### config.mk
export PLATFORM = ihp-sg13g2
export DESIGN_NAME = pipeline_execute_memory_flat
export DESIGN_NICKNAME = d
export VERILOG_FILES = /design/src/rtl/cpu_types_pkg.sv /design/src/rtl/pipeline_execute_memory_if.sv /design/src/rtl/pipeline_execute_memory_watchdog.sv /design/src/rtl/pipeline_execute_memory.sv /design/src/flat_wrapper.sv
export SDC_FILE = /design/constraint.sdc
export NUM_CORES = 1
export LEC_CHECK = 0
export ABC_CLOCK_PERIOD_IN_PS = 2540
export BUFFER_PORTS_ARGS = -buffer_cell sg13g2_buf_2
export CORE_MARGIN = 35
export CORE_UTILIZATION = 45
export DETAILED_ROUTE_END_ITERATION = 8
export GPL_TIMING_DRIVEN = 0
export HOLD_SLACK_MARGIN = 0.03
export PLACE_DENSITY = 0.78
export SLEW_MARGIN = 40
export SYNTH_ARGS = -nofsm -noshare
export SYNTH_HDL_FRONTEND = slang
export SYNTH_SLANG_ARGS = --single-unit
### constraint.sdc
create_clock -name CLK -period 2.54 [get_ports CLK]
set_input_delay 0.127 -clock CLK [delete_from_list [all_inputs] [get_ports CLK]]
set_output_delay 0.127 -clock CLK [all_outputs]
set_load 0.01 [all_outputs]
### src/rtl/cpu_types_pkg.sv
// ============================================================================
// cpu_types_pkg : shared MIPS pipeline types for the EX/MEM stage
// Rev 1.0 : initial release
// ============================================================================
`default_nettype none

package cpu_types_pkg;

   typedef logic [31:0] word_t;
   typedef logic [4:0]  regbits_t;

   typedef enum logic [1:0] {
      IDLE = 2'd0,
      REQ  = 2'd1,
      DONE = 2'd2
   } xm_state_t;

   localparam int XM_TIMEOUT_CYCLES = 255;

   // Everything the EX/MEM latch carries forward, bubble = all zeros
   typedef struct packed {
      word_t    alu_out;
      word_t    store;
      word_t    pc4;
      regbits_t wsel;
      logic     mem_to_reg;
      logic     reg_write;
      logic     dren;
      logic     dwen;
      logic     halt;
   } xm_fields_t;

   function automatic logic is_mem_op(input xm_fields_t f);
      return f.dren | f.dwen;
   endfunction

endpackage

`default_nettype wire

### src/rtl/pipeline_execute_memory_if.sv
// ============================================================================
// pipeline_execute_memory_if : data-cache request/response bundle
// Rev 1.0 : initial release
// ============================================================================
`default_nettype none

interface pipeline_execute_memory_if;
   import cpu_types_pkg::*;

   logic  dhit;
   word_t dmemload;
   logic  dmemREN;
   logic  dmemWEN;
   word_t dmemaddr;
   word_t dmemstore;

   modport master (
      input  dhit, dmemload,
      output dmemREN, dmemWEN, dmemaddr, dmemstore
   );

   modport slave (
      output dhit, dmemload,
      input  dmemREN, dmemWEN, dmemaddr, dmemstore
   );

endinterface

`default_nettype wire

### src/rtl/pipeline_execute_memory_watchdog.sv
// ============================================================================
// mem_watchdog : counts consecutive stalled request cycles, sticky error flag
// Rev 1.0 : initial release
// ============================================================================
`default_nettype none

module mem_watchdog
   import cpu_types_pkg::*;
#(
   parameter int TIMEOUT_CYCLES = XM_TIMEOUT_CYCLES
) (
   input  logic CLK,
   input  logic RST,
   input  logic stall_i,
   output logic mem_err_o
);

   localparam int                c_cnt_w = $clog2(TIMEOUT_CYCLES + 1);
   localparam logic [c_cnt_w-1:0] c_limit = c_cnt_w'(TIMEOUT_CYCLES);

   logic [c_cnt_w-1:0] cnt_q, cnt_d;
   logic               err_q, err_d;

   // A stall run is contiguous, so any non-stalled cycle restarts the count
   always_comb begin
      cnt_d = '0;
      if (stall_i) begin
         cnt_d = (cnt_q == c_limit) ? cnt_q : cnt_q + 1'b1;
      end
      err_d = err_q | (cnt_d == c_limit);
   end

   always_ff @(posedge CLK or posedge RST) begin
      if (RST) begin
         cnt_q <= '0;
         err_q <= 1'b0;
      end else begin
         cnt_q <= cnt_d;
         err_q <= err_d;
      end
   end

   assign mem_err_o = err_q;

endmodule

`default_nettype wire

### src/rtl/pipeline_execute_memory.sv
// ============================================================================
// pipeline_execute_memory : EX/MEM latch with data-cache handshake and stall
// Optional request watchdog built when XM_TIMEOUT_EN is defined.
// Rev 1.0 : initial release
// ============================================================================
`default_nettype none

module pipeline_execute_memory
   import cpu_types_pkg::*;
#(
   parameter int TIMEOUT_CYCLES = XM_TIMEOUT_CYCLES
) (
   input  logic     CLK,
   input  logic     RST,
   input  logic     en_xm,
   input  logic     flush_xm,
   input  word_t    alu_out_ex,
   input  word_t    store_ex,
   input  regbits_t wsel_ex,
   input  logic     MemToReg_ex,
   input  logic     RegWrite_ex,
   input  logic     dREN_ex,
   input  logic     dWEN_ex,
   input  logic     halt_ex,
   input  word_t    pc4_ex,
   pipeline_execute_memory_if.master dcif,
   output word_t    alu_out_mem,
   output word_t    pc4_mem,
   output word_t    dload_mem,
   output regbits_t wsel_mem,
   output logic     MemToReg_mem,
   output logic     RegWrite_mem,
   output logic     halt_mem,
   output logic     stall_xm,
   output logic     mem_err
);

   xm_state_t  state_q;
   xm_fields_t mem_q, ex_d;
   word_t      hold_q;
   logic       stall;
   logic       adv;

   assign stall = (state_q == REQ) & ~dcif.dhit;
   assign adv   = en_xm & ~stall & ~mem_q.halt;

   always_comb begin
      ex_d = '0;
      if (!flush_xm) begin
         ex_d.alu_out    = alu_out_ex;
         ex_d.store      = store_ex;
         ex_d.pc4        = pc4_ex;
         ex_d.wsel       = wsel_ex;
         ex_d.mem_to_reg = MemToReg_ex;
         ex_d.reg_write  = RegWrite_ex;
         ex_d.dren       = dREN_ex;
         ex_d.dwen       = dWEN_ex;
         ex_d.halt       = halt_ex;
      end
   end

   // A hit that lands while the hazard unit holds us must be parked until advance
   always_ff @(posedge CLK or posedge RST) begin
      if (RST) begin
         state_q <= IDLE;
         mem_q   <= '0;
         hold_q  <= '0;
      end else if (adv) begin
         mem_q   <= ex_d;
         state_q <= is_mem_op(ex_d) ? REQ : IDLE;
      end else if ((state_q == REQ) && dcif.dhit && !en_xm) begin
         hold_q  <= dcif.dmemload;
         state_q <= DONE;
      end
   end

   assign dcif.dmemREN   = (state_q == REQ) & mem_q.dren;
   assign dcif.dmemWEN   = (state_q == REQ) & mem_q.dwen;
   assign dcif.dmemaddr  = mem_q.alu_out;
   assign dcif.dmemstore = mem_q.store;

   always_comb begin
      dload_mem = '0;
      case (state_q)
         REQ:     dload_mem = dcif.dmemload;
         DONE:    dload_mem = hold_q;
         default: dload_mem = '0;
      endcase
   end

   assign alu_out_mem  = mem_q.alu_out;
   assign pc4_mem      = mem_q.pc4;
   assign wsel_mem     = mem_q.wsel;
   assign MemToReg_mem = mem_q.mem_to_reg;
   assign RegWrite_mem = mem_q.reg_write;
   assign halt_mem     = mem_q.halt;
   assign stall_xm     = stall;

`ifdef XM_TIMEOUT_EN
   mem_watchdog #(
      .TIMEOUT_CYCLES (TIMEOUT_CYCLES)
   ) u_watchdog (
      .CLK       (CLK),
      .RST       (RST),
      .stall_i   (stall),
      .mem_err_o (mem_err)
   );
`else
   assign mem_err = 1'b0;
`endif

endmodule

`default_nettype wire

### src/flat_wrapper.sv
// flat-port wrapper written by rule: the top's interface ports become plain ports
module pipeline_execute_memory_flat import cpu_types_pkg::*;
#(
   parameter int TIMEOUT_CYCLES = XM_TIMEOUT_CYCLES
)
  (CLK, RST, en_xm, flush_xm, alu_out_ex, store_ex, wsel_ex, MemToReg_ex, RegWrite_ex, dREN_ex, dWEN_ex, halt_ex, pc4_ex, alu_out_mem, pc4_mem, dload_mem, wsel_mem, MemToReg_mem, RegWrite_mem, halt_mem, stall_xm, mem_err, dcif_dhit, dcif_dmemload, dcif_dmemREN, dcif_dmemWEN, dcif_dmemaddr, dcif_dmemstore);
  pipeline_execute_memory_if dcif_i ();
  input  logic CLK;
  input  logic RST;
  input  logic en_xm;
  input  logic flush_xm;
  input  word_t alu_out_ex;
  input  word_t store_ex;
  input  regbits_t wsel_ex;
  input  logic MemToReg_ex;
  input  logic RegWrite_ex;
  input  logic dREN_ex;
  input  logic dWEN_ex;
  input  logic halt_ex;
  input  word_t pc4_ex;
  output word_t alu_out_mem;
  output word_t pc4_mem;
  output word_t dload_mem;
  output regbits_t wsel_mem;
  output logic MemToReg_mem;
  output logic RegWrite_mem;
  output logic halt_mem;
  output logic stall_xm;
  output logic mem_err;
  input wire logic [$bits(dcif_i.dhit)-1:0] dcif_dhit;
  input wire logic [$bits(dcif_i.dmemload)-1:0] dcif_dmemload;
  output wire logic [$bits(dcif_i.dmemREN)-1:0] dcif_dmemREN;
  output wire logic [$bits(dcif_i.dmemWEN)-1:0] dcif_dmemWEN;
  output wire logic [$bits(dcif_i.dmemaddr)-1:0] dcif_dmemaddr;
  output wire logic [$bits(dcif_i.dmemstore)-1:0] dcif_dmemstore;
  assign dcif_i.dhit = dcif_dhit;
  assign dcif_i.dmemload = dcif_dmemload;
  assign dcif_dmemREN = dcif_i.dmemREN;
  assign dcif_dmemWEN = dcif_i.dmemWEN;
  assign dcif_dmemaddr = dcif_i.dmemaddr;
  assign dcif_dmemstore = dcif_i.dmemstore;
  pipeline_execute_memory #(.TIMEOUT_CYCLES(TIMEOUT_CYCLES)) u_core (.CLK(CLK), .RST(RST), .en_xm(en_xm), .flush_xm(flush_xm), .alu_out_ex(alu_out_ex), .store_ex(store_ex), .wsel_ex(wsel_ex), .MemToReg_ex(MemToReg_ex), .RegWrite_ex(RegWrite_ex), .dREN_ex(dREN_ex), .dWEN_ex(dWEN_ex), .halt_ex(halt_ex), .pc4_ex(pc4_ex), .dcif(dcif_i), .alu_out_mem(alu_out_mem), .pc4_mem(pc4_mem), .dload_mem(dload_mem), .wsel_mem(wsel_mem), .MemToReg_mem(MemToReg_mem), .RegWrite_mem(RegWrite_mem), .halt_mem(halt_mem), .stall_xm(stall_xm), .mem_err(mem_err));
endmodule
# Yosys cells after proc, flatten, opt, wreduce, memory -nomap -nowiden
# Cells that the tools add are included.
[totals] reg_bits=140 latch_bits=0 ram_bits=0 mem_bits_ro=0 output_inout_bits=172 elab_cells=33 memories=0
[op_classes] n_addsub=0 mul=0 div_mod_pow=0 order_cmp=0 eq_ne=2 shifts=0 muxes=5 bitwise=10 reduce_logical=5
[ops] operator="two-way mux 106 bit" n=1
[ops] operator="case mux 32 bit (2 select lines)" n=1
[ops] operator="bitwise AND 1 bit" n=5
[ops] operator="two-way mux 2 bit" n=2
[ops] operator="inverter 1 bit" n=4
[ops] operator="== test 2 x 1 -> 1 bit, second input constant" n=1
[ops] operator="== test 2 bit, second input constant" n=1
[ops] operator="logical AND 1 bit" n=2
[ops] operator="AND reduction 2 bit" n=1
[ops] operator="nonzero test 2 bit" n=1
[ops] operator="zero test 1 bit" n=1
[ops] operator="two-way mux 1 bit" n=1
[ops] operator="OR 1 bit" n=1

# Logic depth before layout (Yosys ltp)
# Gate-level depths: netlist of the first run.
[depth] depth_word=7 depth_mapped=6 ltp_nobuf=3

# Worst setup path before layout of the first run
# No wires, ideal clock.
[synth_timing] kind="flip-flop to flip-flop" startpoint="register u_core.state_q[0]" endpoint="register u_core.hold_q[10]" setup_time_ns=0.122 arrival_time_ns=0.816 required_ns=2.418 path_slack_ns=1.603 path_stages_with_launch=7 n_path_buf=3 cell_sequence="dfrbpq_1 > nor2b_2 > buf_8 > and2_1 > buf_8 > buf_16 > mux2_1"
[synth_via] elab_chain_len=7
[synth_lines] element="start: declaration" line_no="pipeline_execute_memory.sv:38" source="xm_state_t state_q;"
[synth_lines] element="start signal: assignment" line_no="pipeline_execute_memory.sv:70" source="state_q <= is_mem_op(ex_d) ? REQ : IDLE;"
[synth_lines] element="== test 2 x 1 -> 1 bit *" line_no="pipeline_execute_memory.sv:44, pipeline_execute_memory.sv:71"
[synth_lines] element="bitwise AND 1 bit" line_no="pipeline_execute_memory.sv:44" source="assign stall = (state_q == REQ) & ~dcif.dhit;"
[synth_lines] element="inverter 1 bit" line_no="pipeline_execute_memory.sv:45" source="assign adv = en_xm & ~stall & ~mem_q.halt;"
[synth_lines] element="bitwise AND 1 bit (2 in a row)" line_no="pipeline_execute_memory.sv:45"
[synth_lines] element="inverter 1 bit (no line)"
[synth_lines] element="AND reduction 2 bit (no line) *"
[synth_lines] element="end signal: assignment" line_no="pipeline_execute_memory.sv:72" source="hold_q <= dcif.dmemload;"
[synth_lines] element="end: declaration" line_no="pipeline_execute_memory.sv:40" source="word_t hold_q;"
# Mark *: on every way between the ends. The rest lies on a longest branch, timed or not.
# A chain may end at the register's enable or synchronous reset.

# Worst setup path in the final report of the first run
[layout_timing] startpoint="register u_core.state_q[0]" endpoint="output port dload_mem[22]"
[layout_via] elab_chain_len=2
[layout_lines] element="== test 2 bit / == test 2 x 1 -> 1 bit (equally long branches)" line_no="pipeline_execute_memory.sv:84" source="case (state_q)"
[layout_lines] element="case mux 32 bit (2 select lines) *" line_no="pipeline_execute_memory.sv:84"
[layout_lines] element="end: declaration" line_no="flat_wrapper.sv:23" source="output word_t dload_mem;"
# Marks and branches as above.

==> metrics.md, run 1 <==
| Metric | Value |
|---|---|
| Result of the run | `finished with violations` |
| Violations in the final reports | `fanout limit` |
| Critical path data arrival time | `around 1.6 ns` |
| Register clock-pin slew on the reported worst setup and hold paths | `0.03 ns` |
| Sequential element share of the synthesized area | `around 54%` |
| Pin count of the biggest net entering global routing | `17` |
| Switching share of total power | `between 20 and 25%` |
| Actual slew at the worst max-slew pin | `0.394 ns` |
| Cell internal power dissipation | `about 8000 uW` |
| Die Height | `~240 um` |
| Drt initial violations | `roughly 370` |
| Number of register bits inferred by synthesis | `140` |
| Highest clock rate | `between 0.5 and 0.6 GHz` |
| Worst r2r src | `u_core.halt_mem$_DFFE_PP0P_` |
| Share of final-layout standard cells stronger than drive strength 1 | `about 32%` |
| Inserted Diodes | `0` |
| H-tree depth | `5` |
| Total length of routed wires | `42,100 um` |
| Insertion delay of the later-clocked pin in the worst-skew pair | `approximately 0.37 ns` |
| Root buffer selected by CTS | `buf_8` |
| Area added between synthesis and finish | `55.1%` |
| Clock period minus worst slack | `~1.7 ns` |
| Total power density per cell area | `about 540 nW/um^2` |
| Half-perimeter wire length of the detailed placement result | `between 20,000 and 30,000 um` |
| Total number of yosys warnings | `1` |
| Area of the die | `between 50,000 and 60,000 um^2` |
| Total buffers and inverters traversed by the critical path | `6` |
| Ordered list of cells on the worst path | `nor2b_2 > buf_8 > buf_1 > buf_2 > buf_1 > a22oi_1 > inv_1 > buf_2` |
| Taps Inserted | `0` |
| Syn avg cell area | `20.0 um^2` |
| Detailed Routing Iterations Pass 1 | `4` |
| End of the worst register-to-register path | `u_core.dcif.dmemstore[19]$_DFFE_PP0P_` |
| Effective utilization at floorplan | `roughly 47%` |
| End-of-flow core utilization | `roughly 72%` |
| Clock network fraction of design power | `25.2%` |
| Design Power | `10,700 uW` |
| Final Hold Slack | `0.0439 ns` |
| Worst clock skew | `about 0.0075 ns` |
| Total standard cell area after synthesis | `around 13,000 um^2` |
| Core footprint | `27,200 um^2` |
| Final instance count without filler cells | `about 1,200` |
| Weighted congestion at the end of routability-driven global placement | `between 0.6 and 0.7` |
| Maximum buffer depth of the clock tree | `3` |
| Inst Count DP | `approximately 1,000` |
| Number of I/O port buffers | `around 310` |
| Post-synth net total | `approximately 780` |
| Number of ports placed on the die boundary | `approximately 320` |
| Type of the worst setup path | `flip-flop to output port` |
| Layout net count | `between 1,000 and 1,500` |
| GRT Resource Usage Total | `about a tenth` |
| Kind of cell adding the most delay to the critical path | `buffers and inverters` |
| CTS tree | `done` |
| Antenna violations before repair | `0` |
| First-pass GRT wire length | `slightly below 60,000 um` |
| Critical Path End Type | `output port` |
| Final period utilization | `just under 70%` |
| Worst hold path class | `input port to flip-flop` |
| Cell leakage power | `between 0.7 and 0.8 uW` |
| Pins over their fanout limit | `1` |
| Number of different library cells in the post-synthesis netlist | `18` |
| Worst setup SP type | `flip-flop` |
| Chip width | `238 um` |
| # setup viols final | `0` |
| Worst R2R Path Depth | `8` |
| Max VDD drop | `between 15 and 20 mV` |
| Number of rows created at floorplan | `43` |
| Detailed-route DRC error count | `0` |
| Post-synthesis instance total | `approximately 640` |
| Hold path startpoint | `store_ex[17]` |
| Number of global-route vias before repair | `slightly below 7,000` |
| Routed via count divided by cell count | `around 5.5` |
| End point of the most critical hold path | `u_core.dcif.dmemstore[17]$_DFFE_PP0P_` |
| Clock sinks | `140` |
| Worst reg-to-reg setup slack | `between 0.8 and 0.9 ns` |
| Relative slew slack | `between 80 and 90%` |
| Setup repair after global routing missed its margin | `false` |
| Cells on Worst Hold Path | `3` |
| Total count of hold-check failures in the final report | `0` |
| Worst path slowest cell | `dfrbpq_1` |
| CTS buffer count | `roughly 50` |
| Aggregate global routing overflow | `0` |
| Maximum single-stage delay on the critical path | `~0.20 ns` |
| Routed wire per std cell | `35.1 um` |
| Setup tns final | `0 ns` |
| Number of nets with antenna violations after routing | `0` |
| Data required time of the critical path | `~2.4 ns` |
| Fin. max-slew vios | `0` |
| Sw power | `between 2000 and 3000 uW` |
| Sequential share of power | `around 44%` |
| Relative contribution of combinational cells to total power | `31.0%` |
| Max-cap check violation count | `0` |
| Highest fanout seen on the critical path | `8` |
| Number of vias after detailed routing | `~6,600` |
-- sequential cells by signal (all words and copies together), names as in the netlist, 2 cells and up --
name / cells
u_core.wsel_mem: 5
u_core.mem_q: 2
u_core.hold_q: 32
u_core.alu_out_mem: 32
u_core.pc4_mem: 32
u_core.dcif.dmemstore: 32
u_core.state_q: 2
-- metal layers --
metal	share of wire, %	vias to the layer above	wire [um]	GRT usage, %
Metal1	-	3200	-	-
Metal2	52	3150	22100	24.2
Metal3	43	265	17900	14.7
Metal4	4.9	0	2050	0.606
Metal5	0	-	0	0
-- worst max path at each step --
stage | start | end | slack [ns] | cells after the start
global placement | RST | u_core.wsel_mem[2]$_DFFE_PP0P_ | 0.41 | 2
detailed placement | u_core.halt_mem$_DFFE_PP0P_ | u_core.dcif.dmemstore[16]$_DFFE_PP0P_ | 0.86 | 8
floorplan | RST | u_core.MemToReg_mem$_DFFE_PP0P_ | 0.98 | 1
global route | u_core.state_q[0]$_DFFE_PP0P_ | dload_mem[8] | 0.70 | 8
CTS | u_core.state_q[0]$_DFFE_PP0P_ | dload_mem[8] | 0.83 | 8
finish | u_core.state_q[0]$_DFFE_PP0P_ | dload_mem[22] | 0.81 | 8
-- area by class of cell --
class	instances	area (um^2)
fillers	1046	7540
flip-flops and latches	140	6860
repair buffers	502	5430
multi-input cells	290	3950
plain buffers	170	1690
clock buffers	49	1500
inverters	35	192
clock inverters	12	65.3
tie cells	1	7.26
-- synthesized netlist by cell type (all sizes together) --
master	n	area, um^2
a21o	2	25.4
a21oi	2	23.6
a22oi	32	347
and2	4	36.3
buf	170	1690
dfrbpq	140	6860
inv	35	191
mux2	138	2500
nand2b	1	9.07
nor2	2	14.5
nor2b	109	992
tielo	1	7.26
-- per-stage QoR --
| step | worst slack, ns | instance area [um^2] |
|---|---|---|
| detailed placement | 0.859 | 15900 |
| finish | 0.812 | 19700 |
| CTS | 0.832 | 19700 |
| floorplan | 0.984 | 12700 |
| global placement | 0.407 | 15500 |
| global route | 0.697 | 19700 |
-- logic make-up after synthesis --
group                  Yosys count  share of synthesized area, %
AND/OR/NAND/NOR                116                          8.29
flip-flops                     140                          54.0
buffers and inverters          205                          14.8
multiplexers                   138                          19.7
AO/OA/AOI/OAI                   36                          3.12
other                            1                        0.0572
-- power groups by stage --
stage	sequential (uW)	clock (uW)	combinational, uW
finish	4680	2690	3310
global route	4760	2820	3560
CTS	4650	2700	3230
detailed placement	4660	0	3100
global placement	4650	0	2990
floorplan	4550	0	1760
-- placed cells by master (no fill, tap or decap) --
cell type      count
a21o_1             2
a21oi_1            1
a21oi_2            1
a22oi_1           32
and2_1             4
buf_1            203
buf_16            23
buf_2            316
buf_4              2
buf_8             43
dfrbpq_1         140
dlygate4sd3_1    134
inv_1             46
inv_2              1
mux2_1           138
nand2b_1           1
nor2_1             2
nor2b_1          108
nor2b_2            1
tielo              1
-- worst register-to-register path: stages (launching register included) --
cell	delay, ns
dfrbpq_1	0.19
nand2b_1	0.12
a21oi_2	0.09
buf_8	0.13
buf_16	0.09
buf_1	0.32
buf_16	0.17
buf_1	0.23
mux2_1	0.24
-- repair_timing --
| item | CTS | global route |
|---|---|---|
| setup buffers | 0 | 0 |
| endpoints found under the hold margin | 133 | 1 |
| hold buffers | 133 | 1 |
| resized for setup | 0 | 0 |
No activity file was read; power rests on OpenSTA's default activity.
==> run 2: changes to the inputs <==
ABC_CLOCK_PERIOD_IN_PS = 1500   (was 2540)
clock period = 1.5 ns   (was 2.54 ns; I/O delays follow)
==> run 2 against run 1 <==
Net effect:
- the flow still finishes with violations (fanout limit)
- power rose by 70%
- wire length increased by 1.9%
- via count increased by 1.2%
- register-to-register slack worse by 0.75 ns
- die area stayed put
- clock power rose by 69%
- sequential share of layout area is 0.30 points lower
- critical path depth did not move
==> metrics.md, run 2 (synthesized netlist as in run 1, its figures left out) <==
| Metric | Value |
|---|---|
| Root buffer selected by CTS | `buf_8` |
| Launch point of the critical path | `u_core.state_q[0]$_DFFE_PP0P_` |
| Critical Path End Type | `output port` |
| Insertion delay of the later-clocked pin in the worst-skew pair | `approximately 0.38 ns` |
| Post-CTS setup repair buffer count | `0` |
| Aggregate global routing overflow | `0` |
| Detailed-route DRC error count | `0` |
| GRT Resource Usage Total | `9.70%` |
| Cell leakage power | `0.696 uW` |
| Antenna violations before repair | `0` |
| Routed via count divided by cell count | `around 5.6` |
| Gr busiest metal | `Metal2` |
| # setup viols final | `0` |
| H-tree depth | `5` |
| Clock sinks | `140` |
| Most frequent cells in the layout | `buf_2, buf_1, dlygate4sd3_1, dfrbpq_1, mux2_1` |
| Hold path startpoint | `flush_xm` |
| Metal2 GRT Util | `25.5%` |
| Total count of hold-check failures in the final report | `0` |
| Pins over their fanout limit | `1` |
| Die Height | `~240 um` |
| Area added between synthesis and finish | `56.5%` |
| Worst hold path class | `input port to flip-flop` |
| Effective utilization at floorplan | `a little under half` |
| Area of the die | `around 57,000 um^2` |
| Total power density per cell area | `915 nW/um^2` |
| Highest clock rate | `just over 0.7 GHz` |
| Result of the run | `finished with violations` |
| Worst clock skew | `about 0.019 ns` |
| Most common cell after layout, fill and taps aside | `buf_2` |
| End-of-flow core utilization | `73.0%` |
| Number of rows created at floorplan | `between 40 and 50` |
| Drt initial violations | `about 400` |
| Final Hold Slack | `a little over 0.09 ns` |
| Actual slew at the worst max-slew pin | `between 0.2 and 0.3 ns` |
| Least setup slack across all paths after layout | `0.0893 ns` |
| Inserted Diodes | `0` |
| End of the worst register-to-register path | `u_core.hold_q[22]$_DFFE_PP0P_` |
| Clock period minus worst slack | `about 1.4 ns` |
| Final period utilization | `a little over nine tenths` |
| Relative slew slack | `roughly 89%` |
| Detailed Routing Iterations Pass 1 | `5` |
| Maximum buffer depth of the clock tree | `3` |
| First-pass GRT wire length | `60,000 um` |
| Share of final-layout standard cells stronger than drive strength 1 | `about 33%` |
| Worst reg-to-reg setup slack | `roughly 0.11 ns` |
| CTS tree | `done` |
| Type of the worst setup path | `flip-flop to output port` |
| CTS buffer count | `49` |
| Metal3 Resource Use GR | `between 10% and 20%` |
| Weighted congestion at the end of routability-driven global placement | `0.608` |
| Number of vias after detailed routing | `about 6,700` |
| Cells on Worst Hold Path | `4` |
| Worst r2r src | `u_core.state_q[0]$_DFFE_PP0P_` |
| Worst R2R Path Depth | `8` |
| Pin count of the biggest net entering global routing | `17` |
| Max-cap check violation count | `0` |
| Worst setup SP type | `flip-flop` |
| Number of ports placed on the die boundary | `about 320` |
| Global routing Metal4 resource utilization | `less than 1%` |
| Half-perimeter wire length of the detailed placement result | `approximately 30,000 um` |
| Register clock-pin slew on the reported worst setup and hold paths | `approximately 0.030 ns` |
| Total length of routed wires | `42,900 um` |
| Number of I/O port buffers | `312` |
| End point of the most critical hold path | `u_core.alu_out_mem[26]$_DFFE_PP0P_` |
| Fin. max-slew vios | `0` |
| Chip width | `roughly 240 um` |
| Core footprint | `27,200 um^2` |
| Setup slack at placement | `-0.218 ns` |
| Layout net count | `around 1,300` |
| Taps Inserted | `0` |
| Critical path data arrival time | `1.34 ns` |
| Number of global-route vias before repair | `6,790` |
| Violations in the final reports | `fanout limit` |
| Number of nets with antenna violations after routing | `0` |
| Routed wire per std cell | `35.6 um` |
| Data required time of the critical path | `1.42 ns` |
| Highest fanout seen on the critical path | `8` |
| Max VDD drop | `around 28 mV` |
## run 2: through the flow
| stage | instances | setup TNS [ns] | power, uW | area, um^2 |
|---|---|---|---|---|
| global route | 1205 | -0.00125 | 18900 | 19900 |
| CTS | 1205 | 0 | 18000 | 19800 |
| finish | 1205 | 0 | 18200 | 19900 |
| detailed placement | 1005 | -4.27 | 13200 | 15900 |
| global placement | 948 | 0 | 12900 | 15500 |
| floorplan | 636 | 0 | 10700 | 12700 |
## run 2: how the worst max path moves through the flow
stage,end,slack (ns),cells after the start
finish,dload_mem[24],0.09,8
global route,dload_mem[16],-0.001,7
CTS,dload_mem[28],0.007,8
detailed placement,u_core.dcif.dmemstore[12]$_DFFE_PP0P_,-0.22,8
global placement,u_core.hold_q[18]$_DFFE_PP0P_,0.22,2
floorplan,u_core.hold_q[10]$_DFFE_PP0P_,0.56,6
## run 2: critical path: stages (launching register included)
cell	delay, ns
dfrbpq_2	0.19
nor2b_2	0.14
buf_8	0.10
buf_4	0.11
buf_4	0.12
buf_8	0.09
a22oi_1	0.08
inv_1	0.05
buf_2	0.10
## run 2: power breakdown
part | switching (uW) | internal (uW)
clock network | 1360 | 3180
logic | 2500 | 3190
registers | 622 | 7300
total | 4490 | 13700
## run 2: timing repair
item | in CTS | in global routing
endpoints found under the setup margin | 48 | 49
gates cloned | 0 | 0
pin swaps | 0 | 0
resized for setup | 10 | 13
hold endpoints to repair | 140 | 0
hold buffers | 139 | 0
## run 2: per-layer routing
| metal | vias up | routed length [um] | share of wire (%) |
|---|---|---|---|
| Metal1 | 3204 | - | - |
| Metal2 | 3175 | 23200 | 54 |
| Metal3 | 316 | 17200 | 40 |
| Metal4 | 2 | 2470 | 5.8 |
| Metal5 | - | 18 | 0.042 |
## run 2: cell type report
cell class | instances | area, um^2
Clock buffer | 49 | 1500
Buffer | 170 | 1690
Inverter | 35 | 196
Sequential cell | 140 | 6860
Tie cell | 1 | 7.26
Multi-Input combinational cell | 290 | 3950
Timing Repair Buffer | 508 | 5580
Clock inverter | 12 | 65.3
Fill cell | 1049 | 7360
==> run 3: changes to the inputs <==
ABC_AREA = 1   (was not set)
CORE_MARGIN = not set   (was 35)
PLACE_DENSITY = 0.77   (was 0.78)
==> run 3 against run 2 <==
Net effect:
- the flow still finishes with violations (fanout limit)
- sequential power up 2%
- final cell count up 26%
- non-clock buffer count up 32
- critical path depth up 2
- utilization down 2.6 points
- first-iteration DRC count up 36%
- worst setup slack worse by 0.049 ns
- sequential cell count unchanged
- synthesized cell count up 47%
==> metrics.md, run 3 <==
| Metric | Value |
|---|---|
| Weighted congestion at the end of routability-driven global placement | `between 0.6 and 0.7` |
| Clock period minus worst slack | `approximately 1.5 ns` |
| Post-synthesis instance total | `935` |
| Sequential element share of the synthesized area | `about half` |
| Post-synthesis xor/xnor area fraction | `0%` |
| Core footprint | `around 30,000 um^2` |
| Violations in the final reports | `fanout limit` |
| Actual slew at the worst max-slew pin | `about 0.25 ns` |
| Total number of yosys warnings | `1` |
| Most frequent cell after synthesis | `nand2_1` |
| End of the worst register-to-register path | `u_core.hold_q[11]$_DFFE_PP0P_` |
| Die Height | `~210 um` |
| Inserted Diodes | `0` |
| Data required time of the critical path | `1.72 ns` |
| Worst clock skew | `between 0.006 and 0.007 ns` |
| Maximum single-stage delay on the critical path | `0.21 ns` |
| Worst setup SP type | `flip-flop` |
| Most used cell along the critical path | `buf_1` |
| Pins over their fanout limit | `1` |
| End-of-flow core utilization | `between 70% and 80%` |
| Share of Yosys cell area claimed by the top area cell type | `51.6%` |
| Post-synthesis share of cell area spent on and, or, nand and nor gates | `approximately 30%` |
| Final period utilization | `97.3%` |
| Number of different library cells in the post-synthesis netlist | `20` |
| Share of final-layout standard cells stronger than drive strength 1 | `between 20% and 30%` |
| Cell leakage power | `0.746 uW` |
| Routed wire per std cell | `about 27 um` |
| Routed via count divided by cell count | `5.40` |
| Worst reg-to-reg setup slack | `0.04 ns` |
| Effective utilization at floorplan | `roughly 46%` |
| Pin count of the biggest net entering global routing | `17` |
| Total length of routed wires | `around 41,000 um` |
| Detailed-route DRC error count | `0` |
| Critical Path End Type | `flip-flop` |
| Total buffers and inverters traversed by the critical path | `6` |
| Worst R2R Path Depth | `10` |
| Drt initial violations | `around 550` |
| Insertion delay of the later-clocked pin in the worst-skew pair | `0.37 ns` |
| Fin. max-slew vios | `0` |
| Total standard cell area after synthesis | `between 10,000 and 15,000 um^2` |
| Max-cap check violation count | `0` |
| # setup viols final | `0` |
| H-tree depth | `5` |
| Area of the die | `between 40,000 and 50,000 um^2` |
| Root buffer selected by CTS | `buf_8` |
| Maximum buffer depth of the clock tree | `3` |
| Max VDD drop | `15.3 mV` |
| Result of the run | `finished with violations` |
| Total count of hold-check failures in the final report | `0` |
| Commonest cells post-synth | `nand2_1, buf_1, dfrbpq_1, nor2b_1, o21ai_1` |
| Aggregate global routing overflow | `0` |
| Taps Inserted | `0` |
| Number of rows created at floorplan | `45` |
| Mux contribution to synthesized area | `0%` |
| Critical path depth in cells | `10` |
| Syn avg cell area | `approximately 14 um^2` |
| Library cell with the largest summed area after synthesis | `dfrbpq_1` |
| Detailed Routing Iterations Pass 1 | `7` |
| Area contributors post-synth | `dfrbpq_1, nand2_1, buf_1, nor2b_1, o21ai_1` |
| Highest fanout seen on the critical path | `8` |
| Number of I/O port buffers | `around 310` |
| Critical path data arrival time | `approximately 1.7 ns` |
| Worst r2r src | `u_core.state_q[0]$_DFFE_PP0P_` |
| Dominant combinational cell family by area after synthesis | `simple AND/OR/NAND/NOR gates` |
| Register clock-pin slew on the reported worst setup and hold paths | `~0.030 ns` |
| Highest clock rate | `around 0.69 GHz` |
| GRT Resource Usage Total | `between 10% and 20%` |
| Most frequent cells in the layout | `nand2_1, buf_2, buf_1` |
| Type of the worst setup path | `flip-flop to flip-flop` |
| Clock sinks | `between 100 and 150` |
| Top FF cell, synth | `dfrbpq_1` |
| Area added between synthesis and finish | `54.4%` |
| Inst Count DP | `~1,300` |
| Kind of cell adding the most delay to the critical path | `buffers and inverters` |
| Number of nets with antenna violations after routing | `0` |
| Relative slew slack | `around 90%` |
| Worst hold path class | `input port to asynchronous set/reset pin` |
| CTS tree | `done` |
| First-pass GRT wire length | `61,000 um` |
| Number of global-route vias before repair | `8,220` |
| Number of vias after detailed routing | `just over 8,000` |
| Layout net count | `1,653` |
| Number of ports placed on the die boundary | `approximately 320` |
| Total power density per cell area | `between 800 and 900 nW/um^2` |
| Chip width | `207 um` |
| Most common cell after layout, fill and taps aside | `nand2_1` |
| Number of register bits inferred by synthesis | `140` |
| Worst path slowest cell | `buf_1` |
| Ordered list of cells on the worst path | `inv_2 > nor2_2 > buf_1 > nand2_2 > buf_4 > buf_1 > buf_4 > buf_1 > nand2_1 > o21ai_1` |
| CTS buffer count | `between 40 and 50` |
| Post-synth net total | `about 1,100` |
| Compound-cell area share of the yosys netlist | `about 4.6%` |
| Final instance count without filler cells | `around 1,500` |
| Antenna violations before repair | `0` |
| Half-perimeter wire length of the detailed placement result | `27,600 um` |
==> run 3: per-layer routing <==
metal	vias to the layer above	part of all wire (%)	wire length [um]	track usage, %
Metal5	-	0.34	141	0.0497
Metal4	8	6.9	2820	0.905
Metal3	431	42	17200	18.7
Metal2	3762	51	21000	32.6
Metal1	4004	-	-	-
==> run 3: through the flow <==
step | setup slack (ns) | hold WS, ns | total power, uW | setup TNS [ns] | instance area, um^2
3_3_place_gp | 0.246 | 0.267 | 12800 | 0 | 16100
2_1_floorplan | 0.608 | 0.185 | 10600 | 0 | 13300
5_1_grt | -0.0103 | 0.0692 | 18800 | -0.0135 | 20500
4_1_cts | 0.0376 | 0.0661 | 17900 | 0 | 20500
3_5_place_dp | 0.0152 | 0.270 | 13100 | 0 | 16600
6_report | 0.0405 | 0.0776 | 18100 | 0 | 20500
==> run 3: kinds of logic after synthesis <==
family / after synthesis
and+or+nand+nor: 501
DFF: 140
other: 1
AOI/OAI and AO/OA: 67
buffers and inverters: 226
==> run 3: worst max path at each step <==
stage | start | end | slack (ns)
finish | u_core.state_q[0]$_DFFE_PP0P_ | u_core.hold_q[11]$_DFFE_PP0P_ | 0.04
global route | u_core.state_q[0]$_DFFE_PP0P_ | u_core.hold_q[11]$_DFFE_PP0P_ | -0.01
CTS | u_core.state_q[0]$_DFFE_PP0P_ | dload_mem[22] | 0.04
detailed placement | u_core.state_q[1]$_DFFE_PP0P_ | u_core.dcif.dmemstore[16]$_DFFE_PP0P_ | 0.02
global placement | RST | u_core.pc4_mem[26]$_DFFE_PP0P_ | 0.25
floorplan | RST | u_core.MemToReg_mem$_DFFE_PP0P_ | 0.61
==> run 3: final cells by class <==
class | count | area [um^2]
multi-input cells | 568 | 4500
tie cells | 1 | 7.26
fillers | 1294 | 8640
plain buffers | 186 | 1690
inverters | 40 | 232
flip-flops and latches | 140 | 6860
repair buffers | 524 | 5640
clock inverters | 12 | 65.3
clock buffers | 49 | 1500
==> run 3: worst reg2reg max path: cells and delay by family, from the launching register on <==
kind | cells | stage delay, ns
flip-flops | 1 | 0.18
AO/OA/AOI/OAI | 1 | 0.07
AND/OR/NAND/NOR | 3 | 0.23
buffers and inverters | 6 | 0.84
==> run 3: where the power goes <==
part           switching, uW  total (uW)  internal [uW]
Combinational           2740        5410           2680
Clock                   1360        4540           3180
Sequential               659        8110           7450
Total                   4750       18100          13300
==> run 3: what timing repair did <==
action	CTS	global route
hold endpoints to repair	140	0
cloned	0	0
gates resized for setup	2	6
pin swaps	0	3
hold buffers	139	0
setup buffers	0	1
endpoints found under the setup margin	5	34
